**src/rtl/decode_pkg.sv**
```systemverilog
// Shared types and MIPS-style opcode constants for the decode stage.
// Used by decode_logic and decode_stage (optional macro: DECODE_SCOREBOARD_EN).
package decode_pkg;

    localparam int XLEN_DEF   = 32;
    localparam int REG_AW_DEF = 5;

    typedef enum logic [3:0] {
        ALU_R   = 4'd0,
        ALU_I   = 4'd1,
        LOAD    = 4'd2,
        STORE   = 4'd3,
        BRANCH  = 4'd4,
        JUMP    = 4'd5,
        JAL     = 4'd6,
        BC      = 4'd7,
        NOP     = 4'd8,
        ILLEGAL = 4'd9
    } op_class_t;

    typedef enum logic [1:0] {
        IDLE  = 2'd0,
        WAIT  = 2'd1,
        DEC   = 2'd2,
        DRAIN = 2'd3
    } state_t;

    localparam logic [5:0] OP_RTYPE = 6'b000000;
    localparam logic [5:0] OP_J     = 6'b000010;
    localparam logic [5:0] OP_JAL   = 6'b000011;
    localparam logic [5:0] OP_BEQ   = 6'b000100;
    localparam logic [5:0] OP_BNE   = 6'b000101;
    localparam logic [5:0] OP_BLEZ  = 6'b000110;
    localparam logic [5:0] OP_BGTZ  = 6'b000111;
    localparam logic [5:0] OP_ADDI  = 6'b001000;
    localparam logic [5:0] OP_ADDIU = 6'b001001;
    localparam logic [5:0] OP_SLTI  = 6'b001010;
    localparam logic [5:0] OP_SLTIU = 6'b001011;
    localparam logic [5:0] OP_ANDI  = 6'b001100;
    localparam logic [5:0] OP_ORI   = 6'b001101;
    localparam logic [5:0] OP_XORI  = 6'b001110;
    localparam logic [5:0] OP_LUI   = 6'b001111;
    localparam logic [5:0] OP_LB    = 6'b100000;
    localparam logic [5:0] OP_LH    = 6'b100001;
    localparam logic [5:0] OP_LW    = 6'b100011;
    localparam logic [5:0] OP_LBU   = 6'b100100;
    localparam logic [5:0] OP_LHU   = 6'b100101;
    localparam logic [5:0] OP_SB    = 6'b101000;
    localparam logic [5:0] OP_SH    = 6'b101001;
    localparam logic [5:0] OP_SW    = 6'b101011;
    localparam logic [5:0] OP_BC    = 6'b110010;

    // Class of ops whose rt field is a register source rather than a destination.
    function automatic logic classReadsRt(input op_class_t cls);
        return (cls == ALU_R) || (cls == STORE) || (cls == BRANCH);
    endfunction

endpackage

```
**src/rtl/decode_logic.sv**
```systemverilog
// Purely combinational instruction decoder: instruction word -> decoded op fields.
module decode_logic
    import decode_pkg::*;
#(
    parameter int XLEN   = XLEN_DEF,
    parameter int REG_AW = REG_AW_DEF
) (
    input  logic [XLEN-1:0]   i_cmd,
    output op_class_t         o_class,
    output logic [5:0]        o_funct,
    output logic [REG_AW-1:0] o_rs,
    output logic [REG_AW-1:0] o_rt,
    output logic [REG_AW-1:0] o_rd,
    output logic              o_we,
    output logic [XLEN-1:0]   o_imm,
    output logic              o_readsRt
);

    localparam logic [REG_AW-1:0] LINK_REG = REG_AW'(31);

    logic [5:0]        w_opcode;
    logic [15:0]       w_imm16;
    logic [REG_AW-1:0] w_rdField;
    logic              w_writes;
    logic              w_zeroExt;

    assign w_opcode  = i_cmd[31:26];
    assign w_imm16   = i_cmd[15:0];
    assign w_rdField = REG_AW'(i_cmd[15:11]);
    assign o_rs      = REG_AW'(i_cmd[25:21]);
    assign o_rt      = REG_AW'(i_cmd[20:16]);

    always_comb begin
        o_class   = ILLEGAL;
        o_funct   = w_opcode;
        o_rd      = '0;
        w_writes  = 1'b0;
        w_zeroExt = 1'b0;
        // The all-zero word would otherwise decode as SLL r0; treat it as a true NOP.
        if (i_cmd == '0) begin
            o_class = NOP;
            o_funct = 6'd0;
        end else begin
            case (w_opcode)
                OP_RTYPE: begin
                    o_class  = ALU_R;
                    o_funct  = i_cmd[5:0];
                    o_rd     = w_rdField;
                    w_writes = 1'b1;
                end
                OP_J:   o_class = JUMP;
                OP_JAL: begin
                    o_class  = JAL;
                    o_rd     = LINK_REG;
                    w_writes = 1'b1;
                end
                OP_BEQ, OP_BNE, OP_BLEZ, OP_BGTZ: o_class = BRANCH;
                OP_ADDI, OP_ADDIU, OP_SLTI, OP_SLTIU, OP_LUI: begin
                    o_class  = ALU_I;
                    o_rd     = o_rt;
                    w_writes = 1'b1;
                end
                OP_ANDI, OP_ORI, OP_XORI: begin
                    o_class   = ALU_I;
                    o_rd      = o_rt;
                    w_writes  = 1'b1;
                    w_zeroExt = 1'b1;
                end
                OP_LB, OP_LH, OP_LW, OP_LBU, OP_LHU: begin
                    o_class  = LOAD;
                    o_rd     = o_rt;
                    w_writes = 1'b1;
                end
                OP_SB, OP_SH, OP_SW: o_class = STORE;
                OP_BC:   o_class = BC;
                default: o_class = ILLEGAL;
            endcase
        end
    end

    assign o_we      = w_writes && (o_rd != '0);
    assign o_imm     = w_zeroExt ? {{(XLEN-16){1'b0}}, w_imm16}
                                 : {{(XLEN-16){w_imm16[15]}}, w_imm16};
    assign o_readsRt = classReadsRt(o_class);

endmodule

```
**src/rtl/decode_stage.sv**
```systemverilog
// Decode stage: requests fetches, decodes the returned word and hands one op to execute.
// Define DECODE_SCOREBOARD_EN to add the pending-write scoreboard and RAW-hazard stalls.
module decode_stage
    import decode_pkg::*;
#(
    parameter int XLEN   = XLEN_DEF,
    parameter int REG_AW = REG_AW_DEF
) (
    input  logic              clk,
    input  logic              rst,
    output logic              fetch_en,
    input  logic              fetch_done,
    input  logic [XLEN-1:0]   fetch_cmd,
    input  logic [XLEN-1:0]   fetch_pc,
    input  logic              flush,
    output logic              out_valid,
    input  logic              out_ready,
    output logic [XLEN-1:0]   out_pc,
    output logic [3:0]        out_class,
    output logic [5:0]        out_funct,
    output logic [REG_AW-1:0] out_rs,
    output logic [REG_AW-1:0] out_rt,
    output logic [REG_AW-1:0] out_rd,
    output logic              out_we,
    output logic [XLEN-1:0]   out_imm,
    input  logic              wb_valid,
    input  logic [REG_AW-1:0] wb_rd
);

    state_t            r_state;
    state_t            w_nextState;
    logic              w_issue;
    logic              w_fetchEnNext;
    logic              w_irLoad;
    logic              w_hazard;

    logic              r_fetchEn;
    logic [XLEN-1:0]   r_irCmd;
    logic [XLEN-1:0]   r_irPc;
    logic              r_outValid;
    logic [XLEN-1:0]   r_outPc;
    op_class_t         r_outClass;
    logic [5:0]        r_outFunct;
    logic [REG_AW-1:0] r_outRs;
    logic [REG_AW-1:0] r_outRt;
    logic [REG_AW-1:0] r_outRd;
    logic              r_outWe;
    logic [XLEN-1:0]   r_outImm;

    op_class_t         w_decClass;
    logic [5:0]        w_decFunct;
    logic [REG_AW-1:0] w_decRs;
    logic [REG_AW-1:0] w_decRt;
    logic [REG_AW-1:0] w_decRd;
    logic              w_decWe;
    logic [XLEN-1:0]   w_decImm;
    logic              w_decReadsRt;

    decode_logic #(
        .XLEN   (XLEN),
        .REG_AW (REG_AW)
    ) u_decode (
        .i_cmd     (r_irCmd),
        .o_class   (w_decClass),
        .o_funct   (w_decFunct),
        .o_rs      (w_decRs),
        .o_rt      (w_decRt),
        .o_rd      (w_decRd),
        .o_we      (w_decWe),
        .o_imm     (w_decImm),
        .o_readsRt (w_decReadsRt)
    );

`ifdef DECODE_SCOREBOARD_EN
    localparam int NREG = 1 << REG_AW;

    logic [NREG-1:0] r_pending;
    logic [NREG-1:0] w_setMask;
    logic [NREG-1:0] w_clrMask;
    logic [NREG-1:0] w_pendingLive;

    always_comb begin
        w_setMask = '0;
        w_clrMask = '0;
        if (w_issue && w_decWe) begin
            w_setMask[w_decRd] = 1'b1;
        end
        if (wb_valid) begin
            w_clrMask[wb_rd] = 1'b1;
        end
        w_setMask[0] = 1'b0;
    end

    // A writeback landing this cycle releases its register immediately, so the
    // waiting consumer issues on the very next edge.
    assign w_pendingLive = r_pending & ~w_clrMask;
    assign w_hazard      = w_pendingLive[w_decRs] ||
                           (w_decReadsRt && w_pendingLive[w_decRt]);

    always_ff @(posedge clk) begin
        if (rst) begin
            r_pending <= '0;
        end else begin
            r_pending <= w_pendingLive | w_setMask;
        end
    end
`else
    logic w_unusedWb;

    assign w_hazard   = 1'b0;
    assign w_unusedWb = wb_valid ^ (^wb_rd) ^ w_decReadsRt;
`endif

    always_comb begin
        w_nextState   = r_state;
        w_issue       = 1'b0;
        w_fetchEnNext = 1'b0;
        w_irLoad      = 1'b0;
        // A redirect with a fetch still outstanding must swallow that response in DRAIN.
        if (flush) begin
            if ((r_state == WAIT && !fetch_done) || r_state == DRAIN) begin
                w_nextState = DRAIN;
            end else begin
                w_nextState = IDLE;
            end
        end else begin
            case (r_state)
                IDLE: begin
                    w_fetchEnNext = 1'b1;
                    w_nextState   = WAIT;
                end
                WAIT: begin
                    if (fetch_done) begin
                        w_irLoad    = 1'b1;
                        w_nextState = DEC;
                    end
                end
                DEC: begin
                    if (!w_hazard && (!r_outValid || out_ready)) begin
                        w_issue       = 1'b1;
                        w_fetchEnNext = 1'b1;
                        w_nextState   = WAIT;
                    end
                end
                DRAIN: begin
                    if (fetch_done) begin
                        w_nextState = IDLE;
                    end
                end
                default: w_nextState = IDLE;
            endcase
        end
    end

    always_ff @(posedge clk) begin
        if (rst) begin
            r_state <= IDLE;
        end else begin
            r_state <= w_nextState;
        end
    end

    always_ff @(posedge clk) begin
        if (rst) begin
            r_fetchEn  <= 1'b0;
            r_irCmd    <= '0;
            r_irPc     <= '0;
            r_outValid <= 1'b0;
            r_outPc    <= '0;
            r_outClass <= ALU_R;
            r_outFunct <= '0;
            r_outRs    <= '0;
            r_outRt    <= '0;
            r_outRd    <= '0;
            r_outWe    <= 1'b0;
            r_outImm   <= '0;
        end else begin
            r_fetchEn <= w_fetchEnNext;
            if (w_irLoad) begin
                r_irCmd <= fetch_cmd;
                r_irPc  <= fetch_pc;
            end
            if (flush) begin
                r_outValid <= 1'b0;
            end else if (w_issue) begin
                r_outValid <= 1'b1;
            end else if (r_outValid && out_ready) begin
                r_outValid <= 1'b0;
            end
            if (w_issue) begin
                r_outPc    <= r_irPc;
                r_outClass <= w_decClass;
                r_outFunct <= w_decFunct;
                r_outRs    <= w_decRs;
                r_outRt    <= w_decRt;
                r_outRd    <= w_decRd;
                r_outWe    <= w_decWe;
                r_outImm   <= w_decImm;
            end
        end
    end

    assign fetch_en  = r_fetchEn;
    assign out_valid = r_outValid;
    assign out_pc    = r_outPc;
    assign out_class = r_outClass;
    assign out_funct = r_outFunct;
    assign out_rs    = r_outRs;
    assign out_rt    = r_outRt;
    assign out_rd    = r_outRd;
    assign out_we    = r_outWe;
    assign out_imm   = r_outImm;

endmodule
```
**config.mk**
```make
export PLATFORM = ihp-sg13g2
export DESIGN_NAME = decode_stage
export DESIGN_NICKNAME = d
export VERILOG_FILES = /design/src/rtl/decode_pkg.sv /design/src/rtl/decode_logic.sv /design/src/rtl/decode_stage.sv
export SDC_FILE = /design/constraint.sdc
export NUM_CORES = 1
export LEC_CHECK = 0
export BUFFER_PORTS_ARGS = -buffer_cell sg13g2_buf_2
export CORE_MARGIN = 20
export CORE_UTILIZATION = 45
export DETAILED_ROUTE_END_ITERATION = 10
export PLACE_DENSITY = 0.75
export SLEW_MARGIN = 20
export SYNTH_ARGS = -nofsm -noshare
export SYNTH_HDL_FRONTEND = slang
export SYNTH_SLANG_ARGS = --single-unit
```
**constraint.sdc**
```tcl
create_clock -name clk -period 1.53 [get_ports clk]
set_clock_uncertainty 0.05 [all_clocks]
set_input_delay 0.2295 -clock clk [delete_from_list [all_inputs] [get_ports clk]]
set_output_delay 0.2295 -clock clk [all_outputs]
set_load 0.02 [all_outputs]
```
After elaboration in Yosys (flattened, before gate mapping)
Cells that the tools add are included.
{ "totals": {"ff_bits": 158, "in_bits": 75, "out_inout_bits": 92, "elab_cells": 89} }
{ "classes": {"eq_ne": 29, "mux": 26, "reduce_logical": 21} }
{ "op_table": {"columns": ["op", "count"], "rows": [
  ["$eq A6 B6 Y1 const B", 9],
  ["$eq A6 B4 Y1 const B", 8],
  ["$logic_not A32 Y1", 1],
  ["$mux W32", 1],
  ["$pmux W4 S8", 1],
  ["$eq A6 B3 Y1 const B", 4],
  ["$pmux W5 S3", 1],
  ["$reduce_or A15 Y1", 1],
  ["$reduce_or A13 Y1", 1],
  ["$eq A6 B2 Y1 const B", 2],
  ["$mux W1", 12],
  ["$mux W6", 2],
  ["$mux W2", 5],
  ["$ne A3 B3 Y1 const B", 3],
  ["$pmux W2 S4", 1],
  ["$reduce_or A8 Y1", 1],
  ["$logic_not A6 Y1", 1],
  ["$reduce_or A3 Y1", 2],
  ["$mux W5", 1],
  ["$reduce_bool A5 Y1", 1],
  ["$reduce_or A5 Y1", 1],
  ["$eq A2 B2 Y1 const B", 2],
  ["$mux W4", 1],
  ["$reduce_or A4 Y1", 1],
  ["other kinds (9)", 13]
]} }

Logic depth before layout (Yosys ltp)
Gate-level depths: netlist of run 1.
{ "depth": {"word_depth": 6, "depth_mapped": 7, "depth_no_buf": 5} }

By module
A second synthesis of run 1 with hierarchy kept.
{ "hier_totals": {"cells_unflattened": 842, "hier_area_um2": 15259.1} }
{ "by_module_without_submodules": {"columns": ["module", "n_inst", "cells_each", "area_per_inst_um2", "seq_area_each_um2"], "rows": [
  ["decode_stage", 1, 716, 14058.0, 7740.2],
  ["decode_logic", 1, 126, 1201.1, 0.0]
]} }

Least setup slack after synthesis of run 1
No wires, ideal clock.
{ "synth_timing": {"kind": "flip-flop to flip-flop", "from": "register r_irCmd[28]", "to": "register r_outRd[1] (netlist: out_rd[1])", "setup_ps": 121, "arrival_time_ps": 865, "t_required_ps": 1359, "slack_ps": 494, "path_stages_with_launch": 8, "path_buffers": 2, "period_less_slack_ps": 1036, "cell_sequence": "dfrbpq_1 > buf_16 > inv_1 > nand2_2 > nor4_2 > buf_8 > a221oi_1 > nor2_1"} }
{ "synth_between": {"elab_chain_len": 4, "elab_cells_between_ends": 19, "classes_between": "eq/ne: 14; mux: 2; reduce/logical: 3"} }
{ "synth_lines": {"columns": ["item", "line_no", "text"], "rows": [
  ["from (decl)", "decode_stage.sv:38", "logic [XLEN-1:0] r_irCmd;"],
  ["from (signal assigned)", "decode_stage.sv:180", "r_irCmd <= fetch_cmd;"],
  ["$eq A6 B4 Y1 / $eq A6 B6 Y1 (equally long branches)", "decode_logic.sv:44", "case (w_opcode)"],
  ["$reduce_or A13 Y1 (no source line)", null, null],
  ["$pmux W5 S3", "decode_logic.sv:44", null],
  ["$mux W5 (*)", "decode_logic.sv:40", "if (i_cmd == '0) begin"],
  ["to (signal assigned)", "decode_stage.sv:196", "r_outRd <= w_decRd;"],
  ["to (decl)", "decode_stage.sv:46", "logic [REG_AW-1:0] r_outRd;"]
]} }
Every way passes the cells marked *; elsewhere a longest branch is shown, timed or not.
A chain may end at the register's enable or synchronous reset.

Final worst setup path of run 1
{ "layout_timing": {"from": "register r_state[0]", "to": "register r_outImm[3] (netlist: out_imm[3])"} }
{ "layout_between": {"elab_chain_len": 3} }
{ "layout_lines": {"columns": ["item", "line_no", "text"], "rows": [
  ["from (decl)", "decode_stage.sv:30", "state_t r_state;"],
  ["from (signal assigned)", "decode_stage.sv:159", "r_state <= w_nextState;"],
  ["$eq A2 B2 Y1", "decode_stage.sv:127", "case (r_state)"],
  ["$mux W1", "decode_stage.sv:127", null],
  ["$mux W1", "decode_stage.sv:120", "if (flush) begin"],
  ["to (signal assigned)", "decode_stage.sv:198", "r_outImm <= w_decImm;"],
  ["to (decl)", "decode_stage.sv:48", "logic [XLEN-1:0] r_outImm;"]
]} }
Every way passes these cells.

==> results of run 1 <==
## worst max-delay path by stage
stage	slack, ps	start	to	cells after the start
after floorplan	490	r_irCmd[28]	out_rd[1]	7
after global placement	190	out_ready	out_pc[22]	7
after detailed placement	180	out_ready	out_pc[22]	7
after CTS	160	r_state[0]	out_pc[22]	7
after global routing	50	r_state[0]	out_pc[24]	7
final	180	r_state[0]	out_imm[3]	7
## cells by family after synthesis
| logic type | count (synthesis) | share of synthesized area |
|---|---|---|
| AOI/OAI and AO/OA | 174 | 0.139 |
| DFF | 143 | 0.598 |
| buffers and inverters | 75 | 0.0595 |
| and+or+nand+nor | 301 | 0.200 |
| other | 1 | 0.000620 |
| xor gates and xnor gates | 2 | 0.00248 |
## layout by cell type (no fill, tap or decap), drive strengths merged
cell           n
a21o           2
a21oi        141
a221oi         7
a22oi          4
and2           2
and3           1
buf          299
dfrbpq       143
dlygate4sd3   66
inv           21
nand2        251
nand2b         5
nand3          1
nand4          2
nor2          12
nor2b          6
nor3          10
nor4           6
o21ai         20
or2            1
or3            1
or4            3
tiehi        143
xnor2          2
## registers in the layout (all words and copies together) (netlist names)
signal	count
out_we	1
r_irPc	32
out_pc	32
out_rs	5
fetch_en	1
out_class	4
out_rd	5
out_valid	1
out_rt	5
r_state	2
out_funct	6
r_irCmd	32
out_imm	17
## cell type report
class                      count  area, µm²
multi-input combinational    477       4000
inverter                       6       34.5
sequential                   143       7010
clock buffer                  49       1500
fill                        1222       7990
tie                          143       1040
timing repair buffer         316       3270
clock inverter                15       81.6
## power breakdown
part	internal (mW)	total (mW)	switching, mW
Sequential	5.13	5.15	0.0238
Clock	3.13	4.49	1.36
Combinational	0.203	0.411	0.208
Total	8.46	10.1	1.59
## per-layer routing
metal   share of wire  vias up
Metal3           0.40       83
Metal5              0        -
Metal4          0.017        0
Metal1              -     3165
Metal2           0.58     2525
## cell usage after synthesis (3+ instances only)
library cell / instances
sg13g2_nand2_1: 250
sg13g2_dfrbpq_1: 143
sg13g2_a21oi_1: 141
sg13g2_buf_1: 31
sg13g2_buf_2: 30
sg13g2_o21ai_1: 20
sg13g2_nor2_1: 12
sg13g2_nor3_1: 9
sg13g2_a221oi_1: 7
sg13g2_nor2b_1: 6
sg13g2_buf_4: 5
sg13g2_inv_1: 5
sg13g2_a22oi_1: 4
sg13g2_nor4_1: 4
sg13g2_nand2b_1: 3
sg13g2_or4_1: 3
## metrics by stage
step | cells | power (mW) | worst slack, ps
3_3_place_gp | 1019 | 5.49 | 193
6_report | 1149 | 10.1 | 184
3_5_place_dp | 1019 | 5.49 | 181
5_1_grt | 1149 | 10.3 | 54.2
4_1_cts | 1148 | 10.1 | 155
2_1_floorplan | 838 | 5.36 | 494
## worst max-delay path: stages (launching register included)
cell and delay (ps):
sg13g2_dfrbpq_1 210, sg13g2_nand2b_1 120, sg13g2_nor2_1 90, sg13g2_nand2b_1 320, sg13g2_buf_8 180, sg13g2_buf_2 130
sg13g2_nand2_1 50, sg13g2_a21oi_1 70
==> results_dict.tcl, run 1 <==
set metrics [dict create \
    outcome "finished, violations left" \
    violations "fanout limit" \
    clockBufferDepth 3 \
    floorplan.die.height_um 201 \
    pin_count_of_the_biggest_net_entering_global_routing 17 \
    critPathKind "flip-flop to flip-flop" \
    initial_core_util 0.470 \
    report.final.slew_viol_count 0 \
    gr-max-usage-layer "Metal2" \
    routed-wl-metal4_um 476 \
    synthDistinctLibCells 32 \
    ys_seq_elements 143 \
    final_layout_size_suffix_gt1_frac 0.207 \
    groute.usage.overall 0.0899 \
    timing.final.setup_violations 0 \
    ctsRootBufferMaster "sg13g2_buf_8" \
    cts_post_setup_buffers_inserted 0 \
    fin_hold_ws_ps 60.6 \
    wl_per_cell_um 23.7 \
    cp-start-kind "flip-flop" \
    metal3_wire_len_um 11000 \
    post_cts_hold_buffer_count 65 \
    final_cell_area_um2 16900 \
    p_leak_nw 612 \
    grt_antenna_before_repair 0 \
    maxCapViolations 0 \
    worst_setup_path_end_kind "flip-flop" \
    place.gp.congestion 0.520 \
    shortest_clock_period_the_worst_path_allows_after_layout_ps 1350 \
    area_share_of_the_leading_cell_type_in_the_synthesized_netlist 0.598 \
    grt.metal3_usage 0.135 \
    worst_case_reg_to_reg_path_depth 7 \
    tightestPinTransition_ps 348 \
    maxSlewHeadroom 0.861 \
    hold_crit_class "input pin to flip-flop" \
    std_cell_rows 41 \
    grt_pass1_wl_um 40900 \
    cell_area_reported_after_detailed_placement_um2 14300 \
    hold_path_depth 4 \
    post_synth_instance_area_um2 11700 \
    worstHoldStart "out_ready" \
    number_of_global_route_vias_before_repair 6077 \
    yosys_warnings 1 \
    final_min_period_over_clock_period 0.880 \
    postRouteAntennaNets 0 \
    critPathRequiredTime_ps 1730 \
    detail_route.first_pass.iterations 4 \
    tritoncts.num_buffers 49 \
    clk_pin_slew_worst_paths_ps 30 \
    route.detailed.vias_per_inst 5.02 \
    global_route.usage.metal4 0.000661 \
    finalHoldViolations 0 \
    max_fanout_violation_count 1 \
    netlist_instances 696 \
    drt_iter0_drc 270 \
    synth.yosys.seq_area_share 0.598 \
    floorplan.io_pins 167 \
    metal2_length_um 15800 \
    globalRoute.totalOverflow 0 \
    area_growth_pct 44.6 \
    worstHoldEndpoint "out_valid" \
    rsz0062_at_grt "no" \
    ctsResizeCount 0 \
    worst_reg2reg_startpoint "r_state[0]" \
    postSynthAreaPerCell_um2 16.8 \
    tritoncts_clock_tree "built" \
    ir_worst_vdd_mv 36.6 \
    h-tree-depth 5 \
    synthTopCellsByArea "sg13g2_dfrbpq_1, sg13g2_nand2_1, sg13g2_a21oi_1" \
    synth_top_flop_cell "sg13g2_dfrbpq_1" \
    crit_fanout 8 \
    io_buffer_count 160 \
    worst-endpoint-arrival_ps 1540 \
    setup-tns-final_ps 0 \
    drc 0 \
    cts_num_sinks 143 \
    chipWidth_um 201 \
    reg2reg_slack_ps 180 \
    design.die.area_um2 40500 \
    finalNetCount 1211 \
    n_antenna_cell 0 \
    dr_total_vias 5773 \
    synth_top_cell_by_area "sg13g2_dfrbpq_1" \
    power-per-cell-area_nw_per_um2 594 \
    core_region_area_um2 24900 \
    global_route.usage.metal2 0.235 \
    r2r_end "out_imm[3]" \
    post-route-util 0.679 \
    clock_latency_ps 370 \
    hpwlAfterDp_um 19900 \
    finalWirelength_um 27200 \
    max_freq_ghz 0.743 \
    taps 0 \
]
No activity file was read; power rests on OpenSTA's default activity.
==> run 2, diff against run 1 <==
CELL_PAD_IN_SITES_DETAIL_PLACEMENT = 0   (was default)
CELL_PAD_IN_SITES_GLOBAL_PLACEMENT = 2   (was default)
CORE_UTILIZATION = 32   (was 45)
PLACE_DENSITY = 0.83   (was 0.75)
clock period = 1.15 ns   (was 1.53 ns; I/O delays follow)
==> results_dict.tcl, run 2 (same netlist as run 1, synthesis figures left out) <==
set metrics [dict create \
    outcome "finished, violations left" \
    violations "fanout limit" \
    pin_count_of_the_biggest_net_entering_global_routing 17 \
    number_of_global_route_vias_before_repair 6461 \
    area_growth_pct 53.7 \
    ir_worst_vdd_mv 13.0 \
    worst_case_reg_to_reg_path_depth 10 \
    h-tree-depth 5 \
    tightestPinTransition_ps 222 \
    detail_route.first_pass.iterations 4 \
    drc 0 \
    power-per-cell-area_nw_per_um2 748 \
    critPathRequiredTime_ps 1340 \
    cp-start-kind "flip-flop" \
    cts_num_sinks 143 \
    rsz0062_at_grt "yes" \
    timing.final.setup_violations 0 \
    shortest_clock_period_the_worst_path_allows_after_layout_ps 1130 \
    grt_antenna_before_repair 0 \
    clock_latency_ps 370 \
    layout.cells.most_common "sg13g2_nand2_1" \
    initial_core_util 0.331 \
    postRouteAntennaNets 0 \
    setup-tns-final_ps 0 \
    timing.critical_path.mode_cell "sg13g2_buf_1" \
    dp_cells 1046 \
    n_antenna_cell 0 \
    finalNetCount 1246 \
    clockBufferDepth 3 \
    finalWirelength_um 28500 \
    max_fanout_violation_count 1 \
    hold_path_depth 3 \
    hpwlAfterDp_um 21500 \
    dr_total_vias 5862 \
    r2r_end "out_valid" \
    core_region_area_um2 35400 \
    worst-endpoint-arrival_ps 1330 \
    globalRoute.totalOverflow 0 \
    tritoncts.num_buffers 49 \
    final_cell_mix "sg13g2_nand2_1, sg13g2_buf_2, sg13g2_tiehi" \
    taps 0 \
    layoutNonFillerInstCount 1184 \
    chipWidth_um 231 \
    num-fill-cells 2070 \
    ctsRootBufferMaster "sg13g2_buf_8" \
    crit_slowest_cell "sg13g2_dfrbpq_2" \
    route.detailed.vias_per_inst 4.95 \
    floorplan.io_pins 167 \
    crit_path_cell_trace "nand2b_2 -> buf_1 -> buf_2 -> buf_1 -> buf_1 -> buf_1 -> buf_1 -> buf_1 -> nor2b_2 -> nor3_2" \
    place.gp.congestion 0.525 \
    worst_reg2reg_startpoint "r_state[0]" \
    drt_iter0_drc 227 \
    worstHoldStart "rst" \
    final_min_period_over_clock_period 0.986 \
    finalHoldViolations 0 \
    cp-endpoint "out_valid" \
    hold_crit_class "input pin to flip-flop" \
    p_leak_nw 1210 \
    floorplan.die.height_um 231 \
    critPathKind "flip-flop to flip-flop" \
    worst_setup_path_end_kind "flip-flop" \
    reg2reg_slack_ps 20 \
    max_freq_ghz 0.882 \
    maxCapViolations 0 \
    groute.usage.overall 0.0706 \
    tritoncts_clock_tree "built" \
    wl_per_cell_um 24.0 \
    grt_pass1_wl_um 43500 \
    std_cell_rows 49 \
    crit_fanout 4 \
    maxSlewHeadroom 0.911 \
    final_layout_size_suffix_gt1_frac 0.265 \
    report.final.slew_viol_count 0 \
    design.die.area_um2 53500 \
    io_buffer_count 160 \
    clk_pin_slew_worst_paths_ps 30 \
    cpPeakStageDelay_ps 190 \
    crit_start "r_state[0]" \
]
-- run 2: worst min path at each step --
stage                     slack [ps]         end
after global placement           230  out_pc[23]
after global routing              20  r_irPc[19]
final                             10  r_irPc[19]
after CTS                          2  r_state[0]
after floorplan                  220   out_pc[0]
after detailed placement         230  out_pc[23]
-- run 2: what timing repair did --
| action | CTS | global route |
|---|---|---|
| setup endpoints to repair | 32 | 105 |
| hold buffers | 65 | 0 |
| pin swaps | 0 | 8 |
| endpoints found under the hold margin | 65 | 0 |
| setup buffers | 8 | 2 |
| gates resized for setup | 6 | 67 |
-- run 2: final cells by class --
class / instances / area (µm²) / share of cell area
clock inverters: 15 / 81.6 / 0.00454
repair buffers: 351 / 4150 / 0.231
flip-flops and latches: 143 / 7020 / 0.390
inverters: 6 / 36.3 / 0.00202
tie cells: 143 / 1040 / 0.0577
clock buffers: 49 / 1500 / 0.0836
multi-input cells: 477 / 4170 / 0.232
-- run 2: power breakdown --
group,switching (mW),internal [mW]
Clock,1.81,4.16
Sequential,0.0280,6.83
Combinational,0.295,0.334
Total,2.13,11.3
-- run 2: metal layers --
| layer | vias to the layer above | GRT usage | wire [µm] |
|---|---|---|---|
| Metal1 | 3227 | - | - |
| Metal2 | 2589 | 0.178 | 16000 |
| Metal3 | 46 | 0.111 | 12200 |
| Metal4 | 0 | 0 | 186 |
| Metal5 | - | 0 | 0 |
-- run 2: worst max-delay path, delay by kind of cell (launching register included) --
kind                   cells  cell delay [ps]
AND/OR/NAND/NOR            3              290
buffers and inverters      7              470
flip-flops                 1              190
-- run 2: stage by stage --
stage	hold WS [ps]	worst slack, ps	cell area (µm²)	power [mW]	util
2_1_floorplan	223	114	12700	7.14	-
3_3_place_gp	229	-73.1	14800	7.36	0.420
3_5_place_dp	228	-86.2	14800	7.36	0.420
4_1_cts	1.81	-1.01	17600	13.5	0.497
5_1_grt	16.5	-69.3	18000	13.9	0.509
6_report	10.3	15.7	18000	13.5	0.509
==> run 3, diff against run 2 <==
CTS_CLUSTER_SIZE = 4   (was default)
PLACE_DENSITY = default   (was 0.83)
PLACE_DENSITY_LB_ADDON = 0.08   (was default)
==> results_dict.tcl, run 3 (same netlist as run 1, synthesis figures left out) <==
set metrics [dict create \
    clock_latency_ps 370 \
    post-route-util 0.498 \
    place.gp.congestion 0.550 \
    final_cell_mix "sg13g2_nand2_1, sg13g2_buf_2, sg13g2_tiehi" \
    area_growth_pct 50.5 \
    global_route.usage.metal4 0.000568 \
    cpPeakStageDelay_ps 180 \
    clk_pin_slew_worst_paths_ps 30 \
    clockPowerShare 0.444 \
    tightestPinTransition_ps 197 \
    final_min_period_over_clock_period 0.947 \
    worst-endpoint-arrival_ps 1280 \
    postRouteAntennaNets 0 \
    std_cell_rows 49 \
    shortest_clock_period_the_worst_path_allows_after_layout_ps 1090 \
    number_of_global_route_vias_before_repair 6468 \
    crit_family "simple AND/OR/NAND/NOR gates" \
    finalNetCount 1240 \
    initial_core_util 0.331 \
    worst_setup_path_end_kind "flip-flop" \
    layout.cells.most_common "sg13g2_nand2_1" \
    ir_worst_vdd_mv 12.7 \
    grt.metal3_usage 0.115 \
    p_sw_frac 0.158 \
    crit_path_cell_trace "nor4_2 -> buf_2 -> nand4_1 -> nor4_2 -> a221oi_1 -> a21oi_1" \
    io_buffer_count 160 \
    critPathBufInv 1 \
    chipWidth_um 231 \
    design.die.area_um2 53500 \
    max_fanout_violation_count 1 \
    ctsRootBufferMaster "sg13g2_buf_8" \
    taps 0 \
    drt_iter0_drc 219 \
    max_freq_ghz 0.918 \
    crit_fanout 2 \
    detail_route.first_pass.iterations 4 \
    critPathKind "flip-flop to flip-flop" \
    timing.final.setup_violations 0 \
    p_leak_nw 1220 \
    finalHoldViolations 0 \
    cts_num_sinks 143 \
    outcome "finished, violations left" \
    setup-tns-final_ps 0 \
    cp-start-kind "flip-flop" \
    cellInternalPower_mw 11.3 \
    core_region_area_um2 35400 \
    tritoncts_clock_tree "built" \
    clockBufferDepth 3 \
    grt_pass1_wl_um 44500 \
    n_antenna_cell 0 \
    violations "fanout limit" \
    maxSlewHeadroom 0.922 \
    power.switching_mw 2.11 \
    h-tree-depth 5 \
    gr-max-usage-layer "Metal2" \
    route.detailed.vias_per_inst 4.96 \
    power-per-cell-area_nw_per_um2 761 \
    globalRoute.totalOverflow 0 \
    floorplan.io_pins 167 \
    floorplan.die.height_um 231 \
    groute.usage.overall 0.0721 \
    wl_per_cell_um 24.3 \
    global_route.usage.metal2 0.179 \
    critPathRequiredTime_ps 1350 \
    rsz0062_at_grt "yes" \
    report.final.slew_viol_count 0 \
    tritoncts.num_buffers 49 \
    finalWirelength_um 28600 \
    maxCapViolations 0 \
    hold_crit_class "input pin to flip-flop" \
    drc 0 \
    timing.critical_path.mode_cell "sg13g2_nor4_2" \
    comb_power_share 0.045 \
    hpwlAfterDp_um 22400 \
    dr_total_vias 5838 \
    pin_count_of_the_biggest_net_entering_global_routing 17 \
    final_layout_size_suffix_gt1_frac 0.243 \
    crit_slowest_cell "sg13g2_dfrbpq_2" \
    grt_antenna_before_repair 0 \
    seqPwrFrac 0.511 \
]
[run 3: cell count changes in the layout (fill, tap and decap cells not counted), moves of 5 or more]
cell and change:
sg13g2_nand2_1 +5, sg13g2_buf_2 +5, sg13g2_nand2_2 -5, sg13g2_a21oi_1 +8, sg13g2_buf_8 -7, sg13g2_a21oi_2 -8
[run 3: repair_timing]
| item | in CTS | in global routing |
|---|---|---|
| pin swaps | 2 | 4 |
| hold endpoints to repair | 66 | 0 |
| endpoints found under the setup margin | 9 | 85 |
| hold buffers | 65 | 0 |
| cloned | 0 | 0 |
| gates resized for setup | 3 | 31 |
| setup buffers | 0 | 2 |
[run 3: worst reg2reg max path, stage delays in order, from the launching register on]
cell and delay (ps):
sg13g2_dfrbpq_2 180, sg13g2_nor4_2 180, sg13g2_buf_2 120, sg13g2_nand4_1 120, sg13g2_nor4_2 130, sg13g2_a221oi_1 100
sg13g2_a21oi_1 90
[run 3: final cells by class]
class	instances	area [µm²]
inverter	6	36.3
clock buffer	49	1500
timing repair buffer	345	3860
clock inverter	15	81.6
multi-input combinational	477	4080
fill	2118	17800
sequential	143	7010
tie	143	1040
[run 3: final timing paths]
check,cells past startpoint,to,startpoint,slack (ps)
max,6,out_class[3],r_irCmd[16],60
min,4,r_state[0],flush,50
max reg2reg,6,out_class[3],r_irCmd[16],60
min reg2reg,2,out_pc[23],r_irPc[23],240
[run 3: per-layer routing]
layer	part of all wire	up-vias	wire [µm]
Metal4	0.0040	0	114
Metal5	0	-	0
Metal2	0.55	2587	15600
Metal1	-	3229	-
Metal3	0.45	22	12800
[run 3: stage by stage]
step | setup slack (ps) | hold WS (ps) | cells | cell area, µm² | total power, mW
after floorplan | 114 | 223 | 838 | 12700 | 7.14
after global placement | -10.5 | 231 | 1046 | 14800 | 7.35
after detailed placement | -124 | 235 | 1047 | 14800 | 7.36
after CTS | 5.81 | 2.50 | 1176 | 17500 | 13.5
after global routing | -65.3 | 39.9 | 1178 | 17600 | 13.9
final | 60.9 | 45.6 | 1178 | 17600 | 13.4
[run 3: power groups by stage]
| stage | combinational [mW] | sequential, mW | clock [mW] |
|---|---|---|---|
| floorplan | 0.230 | 6.91 | 0 |
| global placement | 0.444 | 6.91 | 0 |
| detailed placement | 0.450 | 6.91 | 0 |
| CTS | 0.590 | 6.85 | 6.07 |
| global route | 0.669 | 6.85 | 6.34 |
| finish | 0.601 | 6.85 | 5.95 |
